The PDK used here is IHP SG13G2 with a modified .lib file: the timing, capacitance and power values were changed, while the .lef, .gds and wire RC files are unchanged. All results below are for the modified .lib, and differ from what the original PDK gives.

--- config.mk ---
export PLATFORM = ihp-sg13g2
export DESIGN_NAME = button_input
export DESIGN_NICKNAME = d
export VERILOG_FILES = /design/src/rtl/game_pkg.sv /design/src/rtl/btn_sync.sv /design/src/rtl/button_input.sv
export SDC_FILE = /design/constraint.sdc
export NUM_CORES = 1
export LEC_CHECK = 0
export CAP_MARGIN = 25
export CORE_MARGIN = 20
export CORE_UTILIZATION = 33
export DETAILED_ROUTE_END_ITERATION = 10
export DONT_BUFFER_PORTS = 1
export LIB_FILES = /design/modified/sg13g2_stdcell_typ_1p20V_25C.lib
export REMOVE_ABC_BUFFERS = 1
export SYNTH_ARGS = -nofsm -noshare
export SYNTH_HDL_FRONTEND = slang
export SYNTH_SLANG_ARGS = --single-unit
--- constraint.sdc ---
create_clock -name clk -period 0.9 [get_ports clk]
set_input_delay 0.045 -clock clk [delete_from_list [all_inputs] [get_ports clk]]
set_output_delay 0.045 -clock clk [all_outputs]
set_load 0.05 [all_outputs]
--- src/rtl/game_pkg.sv ---
// Shared definitions for the colour-sequence game: colour codes, button FSM
// states and small one-hot helpers used by the input stage and later stages.
package game_pkg;

  localparam logic [1:0] COL_0 = 2'b00;
  localparam logic [1:0] COL_1 = 2'b01;
  localparam logic [1:0] COL_2 = 2'b10;
  localparam logic [1:0] COL_3 = 2'b11;

  typedef enum logic [1:0] {
    ST_IDLE       = 2'd0,
    ST_PRESS_DB   = 2'd1,
    ST_HELD       = 2'd2,
    ST_RELEASE_DB = 2'd3
  } btn_state_t;

  function automatic logic is_onehot4(input logic [3:0] v);
    return (v != 4'd0) && ((v & (v - 4'd1)) == 4'd0);
  endfunction

  function automatic logic [1:0] onehot_idx(input logic [3:0] v);
    logic [1:0] idx;
    case (v)
      4'b0010: idx = COL_1;
      4'b0100: idx = COL_2;
      4'b1000: idx = COL_3;
      default: idx = COL_0;
    endcase
    return idx;
  endfunction

endpackage

--- src/rtl/btn_sync.sv ---
// Two-flop synchroniser for asynchronous inputs; free-running, cleared by reset.
module btn_sync #(
  parameter int DATA_W = 4
) (
  input  logic              clk,
  input  logic              rst,
  input  logic [DATA_W-1:0] d,
  output logic [DATA_W-1:0] q
);

  logic [DATA_W-1:0] sync_p0;
  logic [DATA_W-1:0] sync_p1;

  always_ff @(posedge clk) begin
    if (!rst) begin
      sync_p0 <= '0;
      sync_p1 <= '0;
    end else begin
      // stage p0 -> p1 boundary
      sync_p0 <= d;
      sync_p1 <= sync_p0;
    end
  end

  assign q = sync_p1;

endmodule

--- src/rtl/button_input.sv ---
// Button front end: synchronise, debounce and one-hot-check four buttons and
// emit one registered colour strobe per clean press-and-release.
module button_input
  import game_pkg::*;
#(
  parameter int DEBOUNCE_CYCLES = 16,
  parameter int CNT_W           = $clog2(DEBOUNCE_CYCLES + 1)
) (
  input  logic       clk,
  input  logic       rst,
  input  logic       en,
  input  logic [3:0] btn,
  output logic       colour_in,
  output logic [1:0] colour_val,
  output logic       busy
);

  localparam logic [CNT_W-1:0] CNT_MAX  = CNT_W'(DEBOUNCE_CYCLES);
  localparam logic [CNT_W-1:0] CNT_LAST = CNT_W'(DEBOUNCE_CYCLES - 1);
  localparam logic [CNT_W-1:0] CNT_ONE  = CNT_W'(1);

  logic [3:0]       btn_s;
  btn_state_t       state;
  logic [1:0]       cand;
  logic [CNT_W-1:0] cnt;
  logic [3:0]       cand_mask;

  function automatic logic [CNT_W-1:0] sat_inc(input logic [CNT_W-1:0] c);
    return (c >= CNT_MAX) ? CNT_MAX : c + CNT_ONE;
  endfunction

  btn_sync #(
    .DATA_W(4)
  ) u_sync (
    .clk (clk),
    .rst (rst),
    .d   (btn),
    .q   (btn_s)
  );

  assign cand_mask = 4'b0001 << cand;

  always_ff @(posedge clk) begin
    if (!rst) begin
      state      <= ST_IDLE;
      cand       <= COL_0;
      cnt        <= '0;
      colour_in  <= 1'b0;
      colour_val <= COL_0;
      busy       <= 1'b0;
    end else begin
      colour_in <= 1'b0;
      if (!en) begin
        state <= ST_IDLE;
        cnt   <= '0;
        busy  <= 1'b0;
      end else begin
        case (state)
          ST_IDLE: begin
            if (is_onehot4(btn_s)) begin
              cand  <= onehot_idx(btn_s);
              cnt   <= CNT_ONE;
              state <= ST_PRESS_DB;
              busy  <= 1'b1;
            end
          end
          ST_PRESS_DB: begin
            if (btn_s == cand_mask) begin
              cnt <= sat_inc(cnt);
              // strobe in the same edge the count reaches the threshold
              if (cnt == CNT_LAST) begin
                state      <= ST_HELD;
                colour_in  <= 1'b1;
                colour_val <= cand;
              end
            end else begin
              state <= ST_IDLE;
              cnt   <= '0;
              busy  <= 1'b0;
            end
          end
          ST_HELD: begin
            if (btn_s == 4'd0) begin
              cnt   <= CNT_ONE;
              state <= ST_RELEASE_DB;
            end
          end
          ST_RELEASE_DB: begin
            if (btn_s == 4'd0) begin
              cnt <= sat_inc(cnt);
              if (cnt == CNT_LAST) begin
                state <= ST_IDLE;
                busy  <= 1'b0;
              end
            end else begin
              state <= ST_HELD;
            end
          end
          default: begin
            state <= ST_IDLE;
            busy  <= 1'b0;
          end
        endcase
      end
    end
  end

endmodule

--- ihp-sg13g2_excerpts/config.mk ---
# Excerpt of ihp-sg13g2/config.mk
# A value set with ?= is a default, which the design's own settings replace.
export DONT_USE_CELLS += \
sg13g2_lgcp_1 \
sg13g2_sighold \
sg13g2_slgcp_1 \
sg13g2_dfrbp_2
export CORE_MARGIN ?= 17.5
export PLACE_DENSITY ?= 0.65
export MIN_ROUTING_LAYER    ?= Metal2
export MAX_ROUTING_LAYER    ?= Metal5
--- ihp-sg13g2_excerpts/tech.lef ---
# Excerpt of ihp-sg13g2/lef/sg13g2_tech.lef
LAYER Metal2
  TYPE ROUTING ;
  DIRECTION VERTICAL ;
  PITCH 0.48 ;
  WIDTH 0.20 ;
END Metal2
LAYER Metal3
  TYPE ROUTING ;
  DIRECTION HORIZONTAL ;
  PITCH 0.42 ;
  WIDTH 0.20 ;
END Metal3
LAYER Metal4
  TYPE ROUTING ;
  DIRECTION VERTICAL ;
  PITCH 0.48 ;
  WIDTH 0.20 ;
END Metal4
LAYER Metal5
  TYPE ROUTING ;
  DIRECTION HORIZONTAL ;
  PITCH 0.42 ;
  WIDTH 0.20 ;
END Metal5
# Excerpt of ihp-sg13g2/lef/sg13g2_stdcell.lef
SITE CoreSite
  CLASS CORE ;
  SIZE 0.48 BY 3.78 ;
END CoreSite
--- ihp-sg13g2_excerpts/setRC.tcl ---
# Excerpt of ihp-sg13g2/setRC.tcl
# kohm/um and pF/um, for estimates until the routed wires are extracted.
set_layer_rc -layer Metal2 -resistance 2.53519E-03 -capacitance 1.69121E-04
set_layer_rc -layer Metal3 -resistance 1.54329E-03 -capacitance 1.82832E-04
set_layer_rc -layer Metal4 -resistance 6.31424E-04 -capacitance 1.66454E-04
set_layer_rc -layer Metal5 -resistance 6.84051E-04 -capacitance 8.57431E-05
set_wire_rc -signal -resistance 2.07259E-03 -capacitance 1.73072E-04
set_wire_rc -clock -resistance 2.48603E-03 -capacitance 1.44812E-04
--- ihp-sg13g2_excerpts/modified/cells.lib ---
/* modified .lib (not the original values) */
/* Excerpt of the modified library that the flow read. It holds, for a selection of cell families,
   the type with the most total area after synthesis (run 1). It also covers part of the worst setup
   path after layout (run 1). Delay tables are given for some arcs of that path, cut to the rows and
   columns near its slews and loads. The other tables are samples, cut to their first index points.
   Everything else is left out. */
/* /design/modified/sg13g2_stdcell_typ_1p20V_25C.lib (modified) */
library (sg13g2_stdcell_typ_1p20V_25C) {
  delay_model : table_lookup;
  capacitive_load_unit (1,pf);
  leakage_power_unit : "1pW";
  time_unit : "1ns";
  voltage_unit : "1V";
  nom_voltage : 1.2;
  power_lut_template (POWER_7x7ds1) {
    variable_1 : input_transition_time;
    variable_2 : total_output_net_capacitance;
  }
  lu_table_template (TIMING_DELAY_7x7ds1) {
    variable_1 : input_net_transition;
    variable_2 : total_output_net_capacitance;
  }
  power_lut_template (passive_POWER_7x1ds1) {
    variable_1 : input_transition_time;
  }
  cell (sg13g2_a21oi_1) {
    area : 9.072;
    cell_leakage_power : 255.284;
    pin (Y) {
      direction : "output";
      function : "!((A1*A2)+B1)";
      max_capacitance : 0.3;
      timing () {
        related_pin : "A1";
        timing_sense : negative_unate;
        timing_type : combinational;
        cell_fall (TIMING_DELAY_7x7ds1) {
          index_1 ("0.0186, 0.0966");
          index_2 ("0.001, 0.0234, 0.039");
          values ( \
            "0.0394872, 0.134277, 0.198303", \
            "0.0686326, 0.176287, 0.240891" \
          );
        }
      }
      internal_power () {
        related_pin : "B1";
        rise_power (POWER_7x7ds1) {
          index_1 ("0.0186, 0.0966, 0.174");
          index_2 ("0.001, 0.0234");
          values ( \
            "0.00200635, 0.00240666", \
            "0.00195317, 0.00218401", \
            "0.00209094, 0.00211552" \
          );
        }
      }
    }
    pin (A1) {
      direction : "input";
      capacitance : 0.00241114;
    }
    pin (A2) {
      direction : "input";
      capacitance : 0.00243959;
    }
    pin (B1) {
      direction : "input";
      capacitance : 0.00230263;
    }
  }
  cell (sg13g2_and2_1) {
    area : 9.072;
    cell_leakage_power : 185.774;
    pin (X) {
      direction : "output";
      function : "(A*B)";
      max_capacitance : 0.3;
      timing () {
        related_pin : "A";
        timing_sense : positive_unate;
        timing_type : combinational;
        cell_rise (TIMING_DELAY_7x7ds1) {
          index_1 ("0.0186, 0.0966");
          index_2 ("0.001, 0.0234");
          values ( \
            "0.0391155, 0.0796984", \
            "0.0581074, 0.0992645" \
          );
        }
      }
    }
    pin (A) {
      direction : "input";
      capacitance : 0.00175437;
    }
    pin (B) {
      direction : "input";
      capacitance : 0.00174992;
    }
  }
  cell (sg13g2_buf_8) {
    area : 23.5872;
    cell_leakage_power : 900.497;
    pin (X) {
      direction : "output";
      function : "A";
      max_capacitance : 2.4;
      timing () {
        related_pin : "A";
        timing_sense : positive_unate;
        timing_type : combinational;
        cell_rise (TIMING_DELAY_7x7ds1) {
          index_1 ("0.0186, 0.0966, 0.174");
          index_2 ("0.001, 0.1872");
          values ( \
            "0.0446963, 0.102969", \
            "0.0749428, 0.134156", \
            "0.0946208, 0.155405" \
          );
        }
      }
    }
    pin (A) {
      direction : "input";
      capacitance : 0.00625302;
    }
  }
  cell (sg13g2_dfrbpq_1) {
    area : 48.9888;
    cell_leakage_power : 1255.87;
    pin (Q) {
      direction : "output";
      function : "IQ";
      max_capacitance : 0.3;
      timing () {
        related_pin : "CLK";
        timing_sense : non_unate;
        timing_type : rising_edge;
        cell_rise (TIMING_DELAY_7x7ds1) {
          index_1 ("0.0186, 0.0966");
          index_2 ("0.001, 0.0234");
          values ( \
            "0.115671, 0.163951", \
            "0.143473, 0.192179" \
          );
        }
      }
    }
    pin (CLK) {
      direction : "input";
      capacitance : 0.00218805;
      internal_power () {
        rise_power (passive_POWER_7x1ds1) {
          index_1 ("0.0186, 0.0966");
          values ( \
            "0.00894791, 0.00863501" \
          );
        }
      }
    }
    pin (D) {
      direction : "input";
      capacitance : 0.0011215;
    }
    pin (RESET_B) {
      direction : "input";
      capacitance : 0.00401846;
    }
    ff (IQ,IQN) {
      clear : "RESET_B'";
      clocked_on : "CLK";
      next_state : "D";
    }
  }
  cell (sg13g2_inv_1) {
    area : 5.4432;
    cell_leakage_power : 103.955;
    pin (Y) {
      direction : "output";
      function : "!(A)";
      max_capacitance : 0.3;
      timing () {
        related_pin : "A";
        timing_sense : negative_unate;
        timing_type : combinational;
        cell_rise (TIMING_DELAY_7x7ds1) {
          index_1 ("0.0186, 0.0966");
          index_2 ("0.001, 0.0234");
          values ( \
            "0.0117219, 0.0483912", \
            "0.022705, 0.072606" \
          );
        }
      }
    }
    pin (A) {
      direction : "input";
      capacitance : 0.00217926;
    }
  }
  cell (sg13g2_nand2_2) {
    area : 10.8864;
    pin (Y) {
      direction : "output";
      function : "!(A*B)";
      max_capacitance : 0.6;
      timing () {
        related_pin : "B";
        timing_sense : negative_unate;
        timing_type : combinational;
        cell_fall (TIMING_DELAY_7x7ds1) {
          index_1 ("0.0186, 0.0966");
          index_2 ("0.001, 0.0468");
          values ( \
            "0.0308566, 0.12253", \
            "0.0527671, 0.156541" \
          );
        }
      }
    }
    pin (A) {
      direction : "input";
      capacitance : 0.00441738;
    }
    pin (B) {
      direction : "input";
      capacitance : 0.00451337;
    }
  }
  cell (sg13g2_nand2b_1) {
    area : 9.072;
    pin (Y) {
      direction : "output";
      function : "!(!A_N*B)";
      max_capacitance : 0.3;
      timing () {
        related_pin : "A_N";
        timing_sense : positive_unate;
        timing_type : combinational;
        cell_rise (TIMING_DELAY_7x7ds1) {
          index_1 ("0.0966, 0.174, 0.3294");
          index_2 ("0.001, 0.0234, 0.039");
          values ( \
            "0.0786058, 0.139366, 0.179578", \
            "0.097957, 0.159273, 0.199421", \
            "0.125224, 0.188601, 0.228668" \
          );
        }
      }
    }
    pin (A_N) {
      direction : "input";
      capacitance : 0.00177132;
    }
    pin (B) {
      direction : "input";
      capacitance : 0.00239004;
    }
  }
  cell (sg13g2_nand3_1) {
    area : 9.072;
    cell_leakage_power : 113.34;
    pin (Y) {
      direction : "output";
      function : "!(A*B*C)";
      max_capacitance : 0.3;
      internal_power () {
        related_pin : "C";
        rise_power (POWER_7x7ds1) {
          index_1 ("0.0186, 0.0966, 0.174");
          index_2 ("0.001, 0.0234, 0.039");
          values ( \
            "0.00263106, 0.00264439, 0.00260007", \
            "0.00239354, 0.00252503, 0.00251854", \
            "0.00246054, 0.00246193, 0.00249749" \
          );
        }
      }
    }
    pin (A) {
      direction : "input";
      capacitance : 0.00227502;
    }
    pin (B) {
      direction : "input";
      capacitance : 0.0023775;
    }
    pin (C) {
      direction : "input";
      capacitance : 0.00235354;
    }
  }
  cell (sg13g2_nand4_1) {
    area : 10.8864;
    pin (Y) {
      direction : "output";
      function : "!(A*B*C*D)";
      max_capacitance : 0.3;
      timing () {
        related_pin : "D";
        timing_sense : negative_unate;
        timing_type : combinational;
        cell_fall (TIMING_DELAY_7x7ds1) {
          index_1 ("0.0186, 0.0966");
          index_2 ("0.001, 0.0234");
          values ( \
            "0.0763198, 0.240019", \
            "0.10009, 0.266786" \
          );
        }
      }
    }
    pin (A) {
      direction : "input";
      capacitance : 0.00226811;
    }
    pin (B) {
      direction : "input";
      capacitance : 0.00237817;
    }
    pin (C) {
      direction : "input";
      capacitance : 0.00239297;
    }
    pin (D) {
      direction : "input";
      capacitance : 0.00236948;
    }
  }
  cell (sg13g2_nor2_1) {
    area : 7.2576;
    cell_leakage_power : 223.893;
    pin (Y) {
      direction : "output";
      function : "!(A+B)";
      max_capacitance : 0.3;
    }
    pin (A) {
      direction : "input";
      capacitance : 0.00282783;
    }
    pin (B) {
      direction : "input";
      capacitance : 0.00271473;
    }
  }
  cell (sg13g2_nor4_2) {
    area : 21.7728;
    pin (Y) {
      direction : "output";
      function : "!(A+B+C+D)";
      max_capacitance : 0.6;
      timing () {
        related_pin : "B";
        timing_sense : negative_unate;
        timing_type : combinational;
        cell_rise (TIMING_DELAY_7x7ds1) {
          index_1 ("0.0186, 0.0966");
          index_2 ("0.001, 0.0468");
          values ( \
            "0.0851216, 0.304967", \
            "0.105418, 0.326326" \
          );
        }
      }
    }
    pin (A) {
      direction : "input";
      capacitance : 0.00535576;
    }
    pin (B) {
      direction : "input";
      capacitance : 0.00531696;
    }
    pin (C) {
      direction : "input";
      capacitance : 0.00527502;
    }
    pin (D) {
      direction : "input";
      capacitance : 0.00514659;
    }
  }
  cell (sg13g2_o21ai_1) {
    area : 9.072;
    cell_leakage_power : 338.129;
    pin (Y) {
      direction : "output";
      function : "!((A1+A2)*B1)";
      max_capacitance : 0.3;
      timing () {
        related_pin : "A1";
        timing_sense : negative_unate;
        timing_type : combinational;
        cell_rise (TIMING_DELAY_7x7ds1) {
          index_1 ("0.0186, 0.0966, 0.174");
          index_2 ("0.001, 0.0234, 0.039");
          values ( \
            "0.0374312, 0.125231, 0.185351", \
            "0.053395, 0.143378, 0.203656", \
            "0.063775, 0.158908, 0.219407" \
          );
        }
      }
    }
    pin (A1) {
      direction : "input";
      capacitance : 0.00340527;
    }
    pin (A2) {
      direction : "input";
      capacitance : 0.00337401;
    }
    pin (B1) {
      direction : "input";
      capacitance : 0.00324173;
    }
  }
  cell (sg13g2_or2_1) {
    area : 9.072;
    cell_leakage_power : 157.406;
    pin (X) {
      direction : "output";
      function : "(A+B)";
      max_capacitance : 0.3;
      timing () {
        related_pin : "A";
        timing_sense : positive_unate;
        timing_type : combinational;
        cell_rise (TIMING_DELAY_7x7ds1) {
          index_1 ("0.0186, 0.0966, 0.174");
          index_2 ("0.001, 0.0234");
          values ( \
            "0.037202, 0.0807451", \
            "0.0617301, 0.105618", \
            "0.077548, 0.12201" \
          );
        }
      }
    }
    pin (A) {
      direction : "input";
      capacitance : 0.00251812;
    }
    pin (B) {
      direction : "input";
      capacitance : 0.00234306;
    }
  }
  cell (sg13g2_tiehi) {
    area : 7.2576;
    cell_leakage_power : 81.2925;
    pin (L_HI) {
      direction : "output";
      function : "1";
    }
  }
  cell (sg13g2_xnor2_1) {
    area : 14.5152;
    cell_leakage_power : 260.988;
    pin (Y) {
      direction : "output";
      function : "!(A^B)";
      max_capacitance : 0.3;
      timing () {
        related_pin : "A";
        timing_sense : non_unate;
        timing_type : combinational;
        cell_rise (TIMING_DELAY_7x7ds1) {
          index_1 ("0.0186, 0.0966, 0.174");
          index_2 ("0.001, 0.0234");
          values ( \
            "0.041341, 0.141675", \
            "0.0622727, 0.166123", \
            "0.0752759, 0.187239" \
          );
        }
      }
    }
    pin (A) {
      direction : "input";
      capacitance : 0.00466609;
    }
    pin (B) {
      direction : "input";
      capacitance : 0.0042233;
    }
  }
}
# results with the modified .lib
Word-level counts from Yosys, hierarchy flattened
Cells that the tools add are included.
{"block": "classes", "add_sub_neg": 2, "n_mul": 0, "n_div": 0, "n_lt_le_gt_ge": 1, "n_eq_ne": 15, "n_shift": 1, "muxes": 20, "bitwise": 1, "reduce_logical": 13}
{"cell": "2-to-1 mux 5 bit", "n": 5}
{"cell": "one-hot mux 5 bit (4 select lines)", "n": 1}
{"cell": "2-to-1 mux 2 bit", "n": 6}
{"cell": "AND reduction 4 bit", "n": 3}
{"cell": "!= test 2 bit (second input constant)", "n": 5}
{"cell": "logical NOT 4 bit", "n": 2}
{"cell": "one-hot mux 2 bit (4 select lines)", "n": 1}
{"cell": "!= test 3 bit (second input constant)", "n": 2}
{"cell": "one-hot mux 2 bit (3 select lines)", "n": 1}
{"cell": "AND reduction 3 bit", "n": 2}
{"cell": "adder 5 x 1 -> 5 bit (second input constant)", "n": 1}
{"cell": "== test 5 x 4 -> 1 bit (second input constant)", "n": 1}
{"cell": ">= comparator 5 bit (second input constant)", "n": 1}
{"cell": "2-to-1 mux 1 bit", "n": 5}
{"cell": "AND reduction 5 bit", "n": 1}
{"cell": "AND 4 bit", "n": 1}
{"cell": "== test 2 bit (second input constant)", "n": 2}
{"cell": "== test 4 x 2 -> 1 bit (second input constant)", "n": 1}
{"cell": "== test 4 x 3 -> 1 bit (second input constant)", "n": 1}
{"cell": "== test 4 bit", "n": 1}
{"cell": "== test 4 bit (second input constant)", "n": 1}
{"cell": "nonzero test 4 bit", "n": 1}
{"cell": "<< shifter 1 x 2 -> 4 bit (first input constant)", "n": 1}
{"cell": "subtractor 4 x 1 -> 4 bit (second input constant)", "n": 1}
{"cell": "other kinds (6)", "n": 6}
{"block": "word_totals", "reg_bits": 21, "latch_bits": 0, "ramBits": 0, "mem_bits_ro": 0, "in_bits": 7, "output_inout_bits": 4, "word_cells": 61, "memories": 0}

Depth between registers and ports, before layout
Gate-level depths: netlist (run 1).
{"block": "logic_depth", "depth_word": 6, "depth_mapped": 8, "depth_no_buf": 6}

By module
A second synthesis (run 1) with hierarchy kept.
{"block": "unflattened", "hier_cells": 129, "area_unflattened_um2": 2088.3}
{"module": "button_input", "n_inst": 1, "cells_each": 112, "area_per_inst_um2": 1616.6, "seq_area_each_um2": 636.9}
{"module": "btn_sync", "n_inst": 1, "cells_each": 17, "area_per_inst_um2": 471.7, "seq_area_each_um2": 391.9}

Least setup slack after synthesis (run 1)
Ideal clock, no wire load.
{"block": "synth_timing", "path_kind": "register to register", "start": "reg u_sync.sync_p1[2], in the netlist u_sync.q[2]", "end": "reg cnt[1]", "arrival_time_ns": 0.702, "setup_slack_ns": 0.107, "path_stages_with_launch": 9, "period_less_slack_ns": 0.793, "path_cell_list": "dfrbpq_1 > buf_16 > nand3b_1 > o21ai_1 > a221oi_1 > buf_4 > a21oi_2 > nand4_1 > a21oi_1"}
{"block": "synth_via", "elab_chain_len": 6}
{"element": "start: declaration", "line_no": "btn_sync.sv:12", "text": "logic [DATA_W-1:0] sync_p1;"}
{"element": "start signal: assignment", "line_no": "btn_sync.sv:21", "text": "sync_p1 <= sync_p0;"}
{"element": "subtractor 4 x 1 -> 4 bit", "line_no": "game_pkg.sv:18", "text": "return (v != 4'd0) && ((v & (v - 4'd1)) == 4'd0);"}
{"element": "AND 4 bit", "line_no": "game_pkg.sv:18"}
{"element": "logical NOT 4 bit", "line_no": "game_pkg.sv:18"}
{"element": "logical AND 1 bit", "line_no": "game_pkg.sv:18"}
{"element": "!= test 2 bit (no source line)"}
{"element": "AND reduction 3 bit (no source line)"}
{"element": "end signal: assignment", "line_no": "button_input.sv:69", "text": "cnt <= sat_inc(cnt);"}
{"element": "end signal: assignment", "line_no": "button_input.sv:90", "text": "cnt <= sat_inc(cnt);"}
{"element": "end: declaration", "line_no": "button_input.sv:25", "text": "logic [CNT_W-1:0] cnt;"}
Parallel ways exist; a longest one is shown, timed or not.
A chain may end at the register's enable or synchronous reset.

Worst setup path after layout (run 1)
{"block": "layout_timing", "start": "reg cnt[3]", "end": "reg colour_val[0]"}
{"block": "layout_via", "elab_chain_len": 2}
{"element": "== test 5 x 4 -> 1 bit", "line_no": "button_input.sv:71", "text": "if (cnt == CNT_LAST) begin"}
{"element": "AND reduction 4 bit (no source line)"}
{"element": "end signal: assignment", "line_no": "button_input.sv:74", "text": "colour_val <= cand;"}
{"element": "end: declaration", "line_no": "button_input.sv:14", "text": "output logic [1:0] colour_val,"}
No other way between the ends.

The excerpt's cells in the synthesized netlist (run 1)
{"cell_type": "dfrbpq_1", "n": 21, "total_area_um2": 1028.8}
{"cell_type": "a21oi_1", "n": 14, "total_area_um2": 127.0}
{"cell_type": "nand3_1", "n": 11, "total_area_um2": 99.8}
{"cell_type": "buf_8", "n": 4, "total_area_um2": 94.3}
{"cell_type": "and2_1", "n": 10, "total_area_um2": 90.7}
{"cell_type": "nor2_1", "n": 12, "total_area_um2": 87.1}
{"cell_type": "nand4_1", "n": 6, "total_area_um2": 65.3}
{"cell_type": "nand2b_1", "n": 7, "total_area_um2": 63.5}
{"cell_type": "o21ai_1", "n": 7, "total_area_um2": 63.5}
{"cell_type": "inv_1", "n": 8, "total_area_um2": 43.5}
{"cell_type": "nor4_2", "n": 1, "total_area_um2": 21.8}
{"cell_type": "xnor2_1", "n": 1, "total_area_um2": 14.5}
{"cell_type": "nand2_2", "n": 1, "total_area_um2": 10.9}
{"cell_type": "or2_1", "n": 1, "total_area_um2": 9.1}
{"cell_type": "tiehi", "n": 1, "total_area_um2": 7.3}
{"cell_type": "types not in the excerpt (15)", "n": 40, "total_area_um2": 442.7}
{"cell_type": "total", "n": 145, "total_area_um2": 2269.8}

Worst setup path after layout (run 1), arc by arc
With extracted wires. A load is pins plus wire; the timer also models wire resistance, so a delay can differ from the table's value at that load.
{"block": "layout_launch", "path_kind": "register to register", "launch_clk_at_ns": 0.1431}
{"cell_type": "dfrbpq_1", "pins": "CLK -> Q", "edges": "rise -> rise", "input_wire_delay_ns": 0.0000, "input_transition_ns": 0.0336, "fanout": 4, "load_cap_pF": 0.0142, "arc_delay_ns": 0.1495}
{"cell_type": "nand4_1", "pins": "D -> Y", "edges": "rise -> fall", "input_wire_delay_ns": 0.0001, "input_transition_ns": 0.0490, "fanout": 2, "load_cap_pF": 0.0108, "arc_delay_ns": 0.1575}
{"cell_type": "nor2_2", "pins": "B -> Y", "edges": "fall -> rise", "input_wire_delay_ns": 0.0001, "input_transition_ns": 0.1399, "fanout": 3, "load_cap_pF": 0.0140, "arc_delay_ns": 0.0884}
{"cell_type": "nand2_2", "pins": "B -> Y", "edges": "rise -> fall", "input_wire_delay_ns": 0.0001, "input_transition_ns": 0.0732, "fanout": 3, "load_cap_pF": 0.0131, "arc_delay_ns": 0.0727}
{"cell_type": "nor4_2", "pins": "B -> Y", "edges": "fall -> rise", "input_wire_delay_ns": 0.0001, "input_transition_ns": 0.0544, "fanout": 4, "load_cap_pF": 0.0132, "arc_delay_ns": 0.1530}
{"cell_type": "nand2b_1", "pins": "A_N -> Y", "edges": "rise -> rise", "input_wire_delay_ns": 0.0002, "input_transition_ns": 0.1329, "fanout": 1, "load_cap_pF": 0.0031, "arc_delay_ns": 0.0933}
{"cell_type": "a21oi_1", "pins": "A1 -> Y", "edges": "rise -> fall", "input_wire_delay_ns": 0.0000, "input_transition_ns": 0.0448, "fanout": 1, "load_cap_pF": 0.0026, "arc_delay_ns": 0.0564}
{"block": "layout_path_end", "arrival_time_ns": 0.9145, "required_time_ns": 0.9563, "setup_slack_ns": 0.0418}

# results with the modified .lib
==> metrics, run 1 <==
max-fanout violation count=0; Clock Skew=0.004251 ns; # IOs=11; register area share after synthesis=45.32%; Fill cells=421; antenna viol nets, final=0; sequential share of power=64.3%; Post-Syn Area=2270 um2; cell count after synthesis=145; number of global-route vias before repair=1,053; reg2reg start=cnt[3]$_SDFFE_PN0P_; Switching Share=17.14%; clock sinks=21; critical path class=flip-flop to flip-flop; crit-path max FO=4; P per Cell Area=659.8 nW/um2; pre-CTS WS=0.03484 ns; Hold Fails Final Rpt=0; Final setup viols=0; NumNets Final=189; Max Buffers Root-to-Sink=2; critical path startpoint=cnt[3]$_SDFFE_PN0P_; Iteration-0 DRC Markers=54; Synth top area share=45.32%; Clock Pin Slew Worst Setup and Hold Paths=0.03 ns; Congestion Overflow GR=0; Cell variety after synth=30; synthesized flop and latch total=21; Worst IR Drop VDD=6.828 mV; GP Congestion=0.4902; Placed Instances=165; Synth Flop Type=dfrbpq_1; max_cap viols=0; hold slack=0.01770 ns; initial antenna violation count=0; die width=122.9 um; Worst Setup Start Kind=flip-flop; DRC errors left=0; Gate power share=9.0%; vias per cell=5.426; Total Routing Usage GR=3.291%; yosys warns=1; Die Span Y=122.9 um; Switch Pwr=0.2852 mW; TritonRoute pass-1 iters=4; Core Area=6554 um2; dpl hpwl=2.446 mm; status=finished, final reports clean; Clock Latency Late Sink=0.14 ns; Critical Path AT=0.91 ns; area of the die=15,110 um2; Worst Max-Slew Pin Slew=0.1871 ns; final setup margin=0.04179 ns; largest net degree at the start of global routing=11; CTS Buf Count=5; CTS HTree Levels=2; Worst R2R Setup Slack=0.04 ns; FMAX=1165 MHz; Finished Layout Cells=183; Final Util=38.48%; RSZ-0062 raised after global routing=yes; area leader, netlist=dfrbpq_1; Leak=382.8 nW; Area growth syn-to-layout=11.11%; Pint=1.378 mW; first-pass GRT wire length=5.673 mm; Worst setup EP type=flip-flop; Min-Delay Path Class=input pin to flip-flop; top cells by area, synth=dfrbpq_1 45%, a21oi_1 5.6%, nand3_1 4.4%, buf_8 4.2%, nand2_1 4.2%; most common cell after layout, fill and taps aside=tiehi; R2R Path End=colour_val[0]$_SDFFE_PN0P_; n_taps=0; Rows=21; share of layout cells above drive strength 1=12.57%; clock share of power=26.7%; Tmin final=0.8582 ns; I/O Buffers=0; WL/cell=19.32 um; R2R depth=6; most frequent cells in the layout=21 x tiehi, 18 x dfrbpq_1, 13 x a21oi_1; initial core utilization=34.63%; syn_area_per_cell=15.65 um2; crit share post-route=95.36%; final slew viol count=0; vias=993; CP required=0.96 ns; diode count=0; Slew HR=92.54%; clk root buf=buf_4; worst setup path end=colour_val[0]$_SDFFE_PN0P_; CTS tree=done; Routed Wire Length=3.535 mm
[registers in the layout, summed over array words and instances (netlist names)]
signal	cells
cand	2
colour_val	2
u_sync.sync_p0	4
state	2
cnt	5
colour_in	1
busy	1
u_sync.q	4
[critical path: stages, from the launching register on]
cell	delay, ns
dfrbpq_1	0.15
nand4_1	0.16
nor2_2	0.09
nand2_2	0.07
nor4_2	0.15
nand2b_1	0.09
a21oi_1	0.06
[power groups by stage]
stage | sequential, mW | clock [mW] | combinational (mW)
after floorplan | 1.08 | 0 | 0.0910
after global placement | 1.08 | 0 | 0.125
after detailed placement | 1.08 | 0 | 0.124
after CTS | 1.07 | 0.455 | 0.142
after global routing | 1.07 | 0.499 | 0.170
final | 1.07 | 0.445 | 0.150
[routing by layer]
layer   part of all wire (%)  wire length (um)  vias to the layer above  track usage, %
Metal5                     0                 0                        -               0
Metal4                   2.0                71                        0               0
Metal3                    47              1663                       10           5.814
Metal2                    51              1800                      418           7.540
Metal1                     -                 -                      565               -
[through the flow]
step,power (mW),cell area [um2],TNS [ns]
finish,1.664,2522,0
global route,1.741,2522,-0.09889
detailed placement,1.200,2286,0
CTS,1.664,2457,0
floorplan,1.167,2217,-0.2029
global placement,1.201,2286,0
[cell usage after synthesis, drive strengths merged (3+ instances only)]
cell type  instances
and2              10
nor2              13
nand3             11
nand4              6
o21ai              7
nand2b             7
dfrbpq            21
a21oi             15
buf                9
nor2b              4
nand2             14
inv                8
nor4               3
nor3               8
[cells by family (layout without fill, tap and decap cells)]
family | count (synthesis) | count (layout) | synth area share, %
compound gates | 24 | 24 | 10.15
xor+xnor | 2 | 2 | 1.279
buf+inv | 17 | 35 | 10.63
flops | 21 | 21 | 45.32
other cells | 1 | 21 | 0.3197
simple gates | 80 | 80 | 32.29
[how the worst min path moves through the flow]
stage               startpoint                            to  slack, ns  depth (start not counted)
finish                     rst         state[1]$_SDFFE_PN0P_       0.02                          2
global route               rst         state[1]$_SDFFE_PN0P_       0.02                          2
CTS                        rst         state[1]$_SDFFE_PN0P_       0.02                          2
detailed placement         rst  u_sync.sync_p0[2]$_SDFF_PN0_       0.10                          1
global placement           rst        u_sync.q[1]$_SDFF_PN0_       0.10                          1
floorplan                  rst        u_sync.q[0]$_SDFF_PN0_        0.1                          1
[cell type report]
class	instances	area, um2	share of cell area [%]
clock inverters	3	16.33	0.6475
clock buffers	5	72.58	2.878
inverters	8	43.55	1.727
tie cells	21	152.4	6.043
multi-input cells	106	1012	40.14
flip-flops and latches	21	1034	41.01
repair buffers	19	190.5	7.554
[repair_timing]
item                                    4_1_cts  5_1_grt
hold buffers                                  5        0
hold endpoints to repair                     12        0
setup buffers                                 0        4
resized for setup                             0       10
endpoints found under the setup margin        0        8
(Power assumes the default switching activity.)
==> run 2: changes to the inputs <==
SETUP_SLACK_MARGIN = 0.3   (was not set)
# results with the modified .lib
==> metrics, run 2 (synthesized netlist as in run 1, its figures left out) <==
status=finished, final reports clean; Clock Pin Slew Worst Setup and Hold Paths=0.03 ns (about the same); Hold Fails Final Rpt=0 (unchanged); Worst Setup Start Kind=input pin; Congestion Overflow GR=0 (unchanged); Rows=21 (unchanged); crit share post-route=95.24% (-0.12 points); CP max stage delay=0.31 ns (+0.15 ns); Gate power share=10.5% (+1.5 points); number of global-route vias before repair=1,114 (+5.8%); RSZ-0062 raised after global routing=yes; Final setup viols=0 (unchanged); area of the die=15,110 um2 (unchanged); share of layout cells above drive strength 1=24.38% (+12 points); Worst setup EP type=flip-flop; CP required=0.96 ns (about the same); DRC errors left=0 (unchanged); P per Cell Area=607.7 nW/um2 (-7.9%); Critical Path AT=0.91 ns (about the same); Total Routing Usage GR=3.610% (+0.32 points); Clock Skew=0.004883 ns (+0.0006327 ns); # IOs=11 (unchanged); vias=1,115 (+12%); n_taps=0 (unchanged); most frequent cells in the layout=24 x buf_1, 21 x tiehi, 11 x inv_1, 11 x nand3_1, 11 x dfrbpq_1; initial core utilization=34.63% (unchanged); Pint=1.397 mW (+1.3%); Largest register FFs=5 (unchanged); die width=122.9 um (unchanged); largest net degree at the start of global routing=11 (unchanged); first-pass GRT wire length=6.220 mm (+9.6%); Slew HR=92.07% (-0.46 points); dpl hpwl=2.446 mm (unchanged); crit-path max FO=8 (+4); Routed Wire Length=3.865 mm (+9.3%); final slew viol count=0 (unchanged); Bufs and invs on worst path=3 (+3); NumNets Final=207 (+9.5%); I/O Buffers=0 (unchanged); initial antenna violation count=0 (unchanged); Switch Pwr=0.2921 mW (+2.4%); CP max stage cell=dlygate4sd3_1; Worst IR Drop VDD=4.788 mV (-30%); final setup margin=0.04284 ns (+0.001048 ns); Min-Delay Path Class=input pin to flip-flop; Metal2 Resource Use GR=8.900% (+1.4 points); clk root buf=buf_4; Core Area=6554 um2 (unchanged); Most Crowded Layer GR=Metal2; max_cap viols=0 (unchanged); Worst R2R Setup Slack=0.06 ns (+0.02 ns); CTS Buf Count=5 (unchanged); max-fanout violation count=0 (unchanged); TritonRoute pass-1 iters=4 (unchanged); vias per cell=5.547 (+2.2%); Worst Max-Slew Pin Slew=0.1987 ns (+0.01161 ns); setup_tns=0 ns (unchanged); Switching Share=17.30% (+0.15 points); Tmin final=0.8572 ns (-0.001049 ns); WL/cell=19.23 um (-0.46%); CP delay by family, top=buffers and inverters; diode count=0 (unchanged); GP Congestion=0.4902 (unchanged); Metal3 global-route usage=5.861% (+0.046 points); critical path class=input pin to flip-flop; Metal4 Usage GRT=0.06180% (+0.062 points); Clock Latency Late Sink=0.14 ns (about the same); Die Span Y=122.9 um (unchanged); pre-CTS WS=0.03484 ns (unchanged); antenna viol nets, final=0 (unchanged); CTS HTree Levels=2 (unchanged); FMAX=1167 MHz (+0.12%); CP cell instances=dlygate4sd3_1, buf_1, inv_1, nor2_1, nand4_1, nand3_1; Iteration-0 DRC Markers=57 (+5.6%); Max Buffers Root-to-Sink=2 (unchanged); Top reg by flops=cnt; most common cell after layout, fill and taps aside=buf_1; sequential share of power=63.5% (-0.8 points); clock share of power=26.0% (-0.7 points); Leak=368.5 nW (-3.7%); clock sinks=21 (unchanged); Area growth syn-to-layout=22.46%; CTS tree=done
run 2: cell types whose count changed in the layout (fill, tap and decap cells not counted), sizes merged:
cell / delta
buf: +18
run 2: path summary, 6_finish.rpt:
kind | startpoint | endpoint | depth (start not counted)
setup / recovery | rst | cnt[3]$_SDFFE_PN0P_ | 6
setup reg to reg | cnt[2]$_SDFFE_PN0P_ | cnt[4]$_SDFFE_PN0P_ | 10
hold / removal | rst | state[0]$_SDFFE_PN0P_ | 2
hold reg to reg | u_sync.sync_p0[2]$_SDFF_PN0_ | u_sync.q[2]$_SDFF_PN0_ | 1
run 2: cell type report:
cell class	instances	area [um2]
Fill cell	403	3774
Multi-Input combinational cell	106	1090
Sequential cell	21	1047
Timing Repair Buffer	37	357.4
Tie cell	21	152.4
Clock buffer	5	72.58
Inverter	8	43.55
Clock inverter	3	16.33
run 2: metrics by stage:
stage	std cells	hold slack (ns)	area, um2	power (mW)	utilization [%]
2_1_floorplan	156	0.09959	2217	1.167	-
3_3_place_gp	165	0.1028	2286	1.201	34.88
3_5_place_dp	165	0.1031	2286	1.200	34.88
4_1_cts	196	0.02347	2682	1.690	40.92
5_1_grt	201	0.02912	2780	1.766	42.41
6_report	201	0.02536	2780	1.689	42.41
run 2: what timing repair did:
action,in CTS,in global routing
hold buffers,5,0
cloned,0,0
setup buffers,18,4
resized for setup,26,12
pin swaps,19,15
endpoints found under the hold margin,12,0
setup endpoints to repair,13,13
run 2: routing by layer:
| layer | part of all wire, % | wire (um) |
|---|---|---|
| Metal5 | 0 | 0 |
| Metal4 | 4.7 | 180 |
| Metal3 | 44 | 1705 |
| Metal2 | 51 | 1979 |
run 2: power by group through the flow:
stage               Clock [mW]  Sequential [mW]  Combinational (mW)
finish                   0.439             1.07               0.178
global route             0.493             1.07               0.198
detailed placement           0             1.08               0.124
floorplan                    0             1.08              0.0910
CTS                      0.455             1.07               0.163
global placement             0             1.08               0.125
run 2: worst reg2reg max path, stage delays in order (launching register included):
cell	delay [ns]
dfrbpq_2	0.14
nand4_1	0.16
buf_1	0.09
buf_1	0.05
buf_1	0.05
buf_1	0.04
buf_1	0.04
buf_1	0.05
inv_1	0.02
a21oi_2	0.04
nor3_1	0.06
==> run 3: changes to the inputs <==
CORE_UTILIZATION = 45   (was 33)
# results with the modified .lib
==> metrics, run 3 (synthesized netlist as in run 1, its figures left out) <==
FMAX=1225 MHz (+5.0%); Worst setup EP type=flip-flop; Area growth syn-to-layout=24.46%; P per Cell Area=600.8 nW/um2 (-1.1%); share of layout cells above drive strength 1=24.64% (+0.26 points); setup_tns=0 ns (unchanged); CTS HTree Levels=2 (unchanged); antenna viol nets, final=0 (unchanged); most common cell after layout, fill and taps aside=buf_1; Clock Pin Slew Worst Setup and Hold Paths=0.03 ns (about the same); NumNets Final=213 (+2.9%); reg2reg start=u_sync.q[2]$_SDFF_PN0_; Area after DPL=2286 um2 (unchanged); Clock Latency Late Sink=0.14 ns (about the same); clk root buf=buf_4; dpl hpwl=2.618 mm (+7.0%); area of the die=12,330 um2 (-18%); number of global-route vias before repair=1,147 (+3.0%); CP max stage delay=0.16 ns (-0.15 ns); RSZ-0062 raised after global routing=yes; Congestion Overflow GR=0 (unchanged); Fill cells=266 (-34%); Top reg by flops=cnt; clock sinks=21 (unchanged); CP max stage cell=dfrbpq_2; FF+latch area=1047 um2 (unchanged); final setup margin=0.08346 ns (+0.04063 ns); TritonRoute pass-1 iters=4 (unchanged); Design Area, Final=2825 um2 (+1.6%); WL/cell=19.36 um (+0.67%); Clock Skew=0.001964 ns (-0.002919 ns); Worst Setup Start Kind=flip-flop; n_taps=0 (unchanged); max_cap viols=0 (unchanged); Finished Layout Cells=207 (+3.0%); I/O Buffers=0 (unchanged); most frequent cells in the layout=27 x buf_1, 21 x tiehi, 11 x inv_1, 11 x nand3_1, 11 x dfrbpq_1; CP required=0.95 ns (about the same); GP Congestion=0.4778 (-2.5%); CP cell instances=nand3b_1, o21ai_1, a221oi_1, buf_2, nor4_2, nand2b_1, a21oi_1; Die Span Y=111.0 um (-9.7%); critical path startpoint=u_sync.q[2]$_SDFF_PN0_; diode count=0 (unchanged); crit share post-route=90.73% (-4.5 points); critical path class=flip-flop to flip-flop; Min-Delay Path Class=input pin to flip-flop; Placed Instances=165 (unchanged); DRC errors left=0 (unchanged); Max Buffers Root-to-Sink=2 (unchanged); Final setup viols=0 (unchanged); Hold Fails Final Rpt=0 (unchanged); die width=111.0 um (-9.7%); Iteration-0 DRC Markers=90 (+58%); largest net degree at the start of global routing=11 (unchanged); Worst Max-Slew Pin Slew=0.1979 ns (-0.0008516 ns); crit-path max FO=6 (-2); initial core utilization=47.28% (+13 points); Worst R2R Setup Slack=0.08 ns (+0.02 ns); Total Routing Usage GR=4.779% (+1.2 points); Final Util=58.84% (+16 points); Core Area=4801 um2 (-27%); multi-input logic area=1081 um2 (-0.83%); first-pass GRT wire length=6.609 mm (+6.3%); Leak=209.6 nW (-43%); initial antenna violation count=0 (unchanged); vias=1,166 (+4.6%); Slew HR=92.11% (about the same); vias per cell=5.633 (+1.5%); CTS Buf Count=5 (unchanged); Tmin final=0.8165 ns (-0.04063 ns); Hold Crit Start=rst; max-fanout violation count=0 (unchanged); status=finished, final reports clean; # IOs=11 (unchanged); Rows=18 (-14%); pre-CTS WS=0.03098 ns (-0.003859 ns); final slew viol count=0 (unchanged); Routed Wire Length=4.007 mm (+3.7%); Largest register FFs=5 (unchanged); Critical Path AT=0.87 ns (-0.04 ns); Worst IR Drop VDD=4.875 mV (+1.8%); CTS tree=done
-- run 3: cell types whose count changed in the layout (fill, tap and decap cells not counted), sizes merged --
cell  change
buf       +6
-- run 3: power by group --
group / switching, mW / total (mW) / internal, mW
registers: 0.0200 / 1.07 / 1.05
clock network: 0.176 / 0.428 / 0.252
logic: 0.0869 / 0.196 / 0.109
total: 0.283 / 1.70 / 1.41
-- run 3: per-stage QoR --
stage | hold slack (ns) | power [mW]
3_5_place_dp | 0.1031 | 1.200
4_1_cts | 0.01756 | 1.700
2_1_floorplan | 0.09959 | 1.167
5_1_grt | 0.02642 | 1.774
3_3_place_gp | 0.1029 | 1.197
6_report | 0.02794 | 1.697
-- run 3: layout make-up --
| type | count | share of cell area [%] |
|---|---|---|
| multi-input combinational | 106 | 38.28 |
| sequential | 21 | 37.06 |
| timing repair buffer | 43 | 14.58 |
| tie | 21 | 5.395 |
| clock buffer | 5 | 2.569 |
| inverter | 8 | 1.541 |
| clock inverter | 3 | 0.5780 |
-- run 3: worst max-delay path: cells and delay by family, from the launching register on --
| kind | cells | cell delay [ns] |
|---|---|---|
| and+or+nand+nor | 3 | 0.34 |
| DFF | 1 | 0.16 |
| AOI/OAI and AO/OA | 3 | 0.15 |
| buffers and inverters | 1 | 0.09 |
-- run 3: metal layers --
metal,routed length (um),vias up,global-route usage (%)
Metal5,0,-,0
Metal4,221,0,0
Metal3,1484,47,6.425
Metal2,2301,505,13.68
Metal1,-,614,-
-- run 3: path summary, 6_finish.rpt --
kind | depth (start not counted) | to
worst min register to register | 1 | u_sync.q[2]$_SDFF_PN0_
worst min-delay path | 2 | state[1]$_SDFFE_PN0P_
worst max register to register | 7 | colour_val[1]$_SDFFE_PN0P_
worst max-delay path | 7 | colour_val[1]$_SDFFE_PN0P_
-- run 3: timing repair --
action / 4_1_cts / 5_1_grt
setup buffers: 26 / 2
pin swaps: 23 / 11
endpoints found under the setup margin: 13 / 13
endpoints found under the hold margin: 12 / 0
gates resized for setup: 26 / 15
hold buffers: 5 / 0
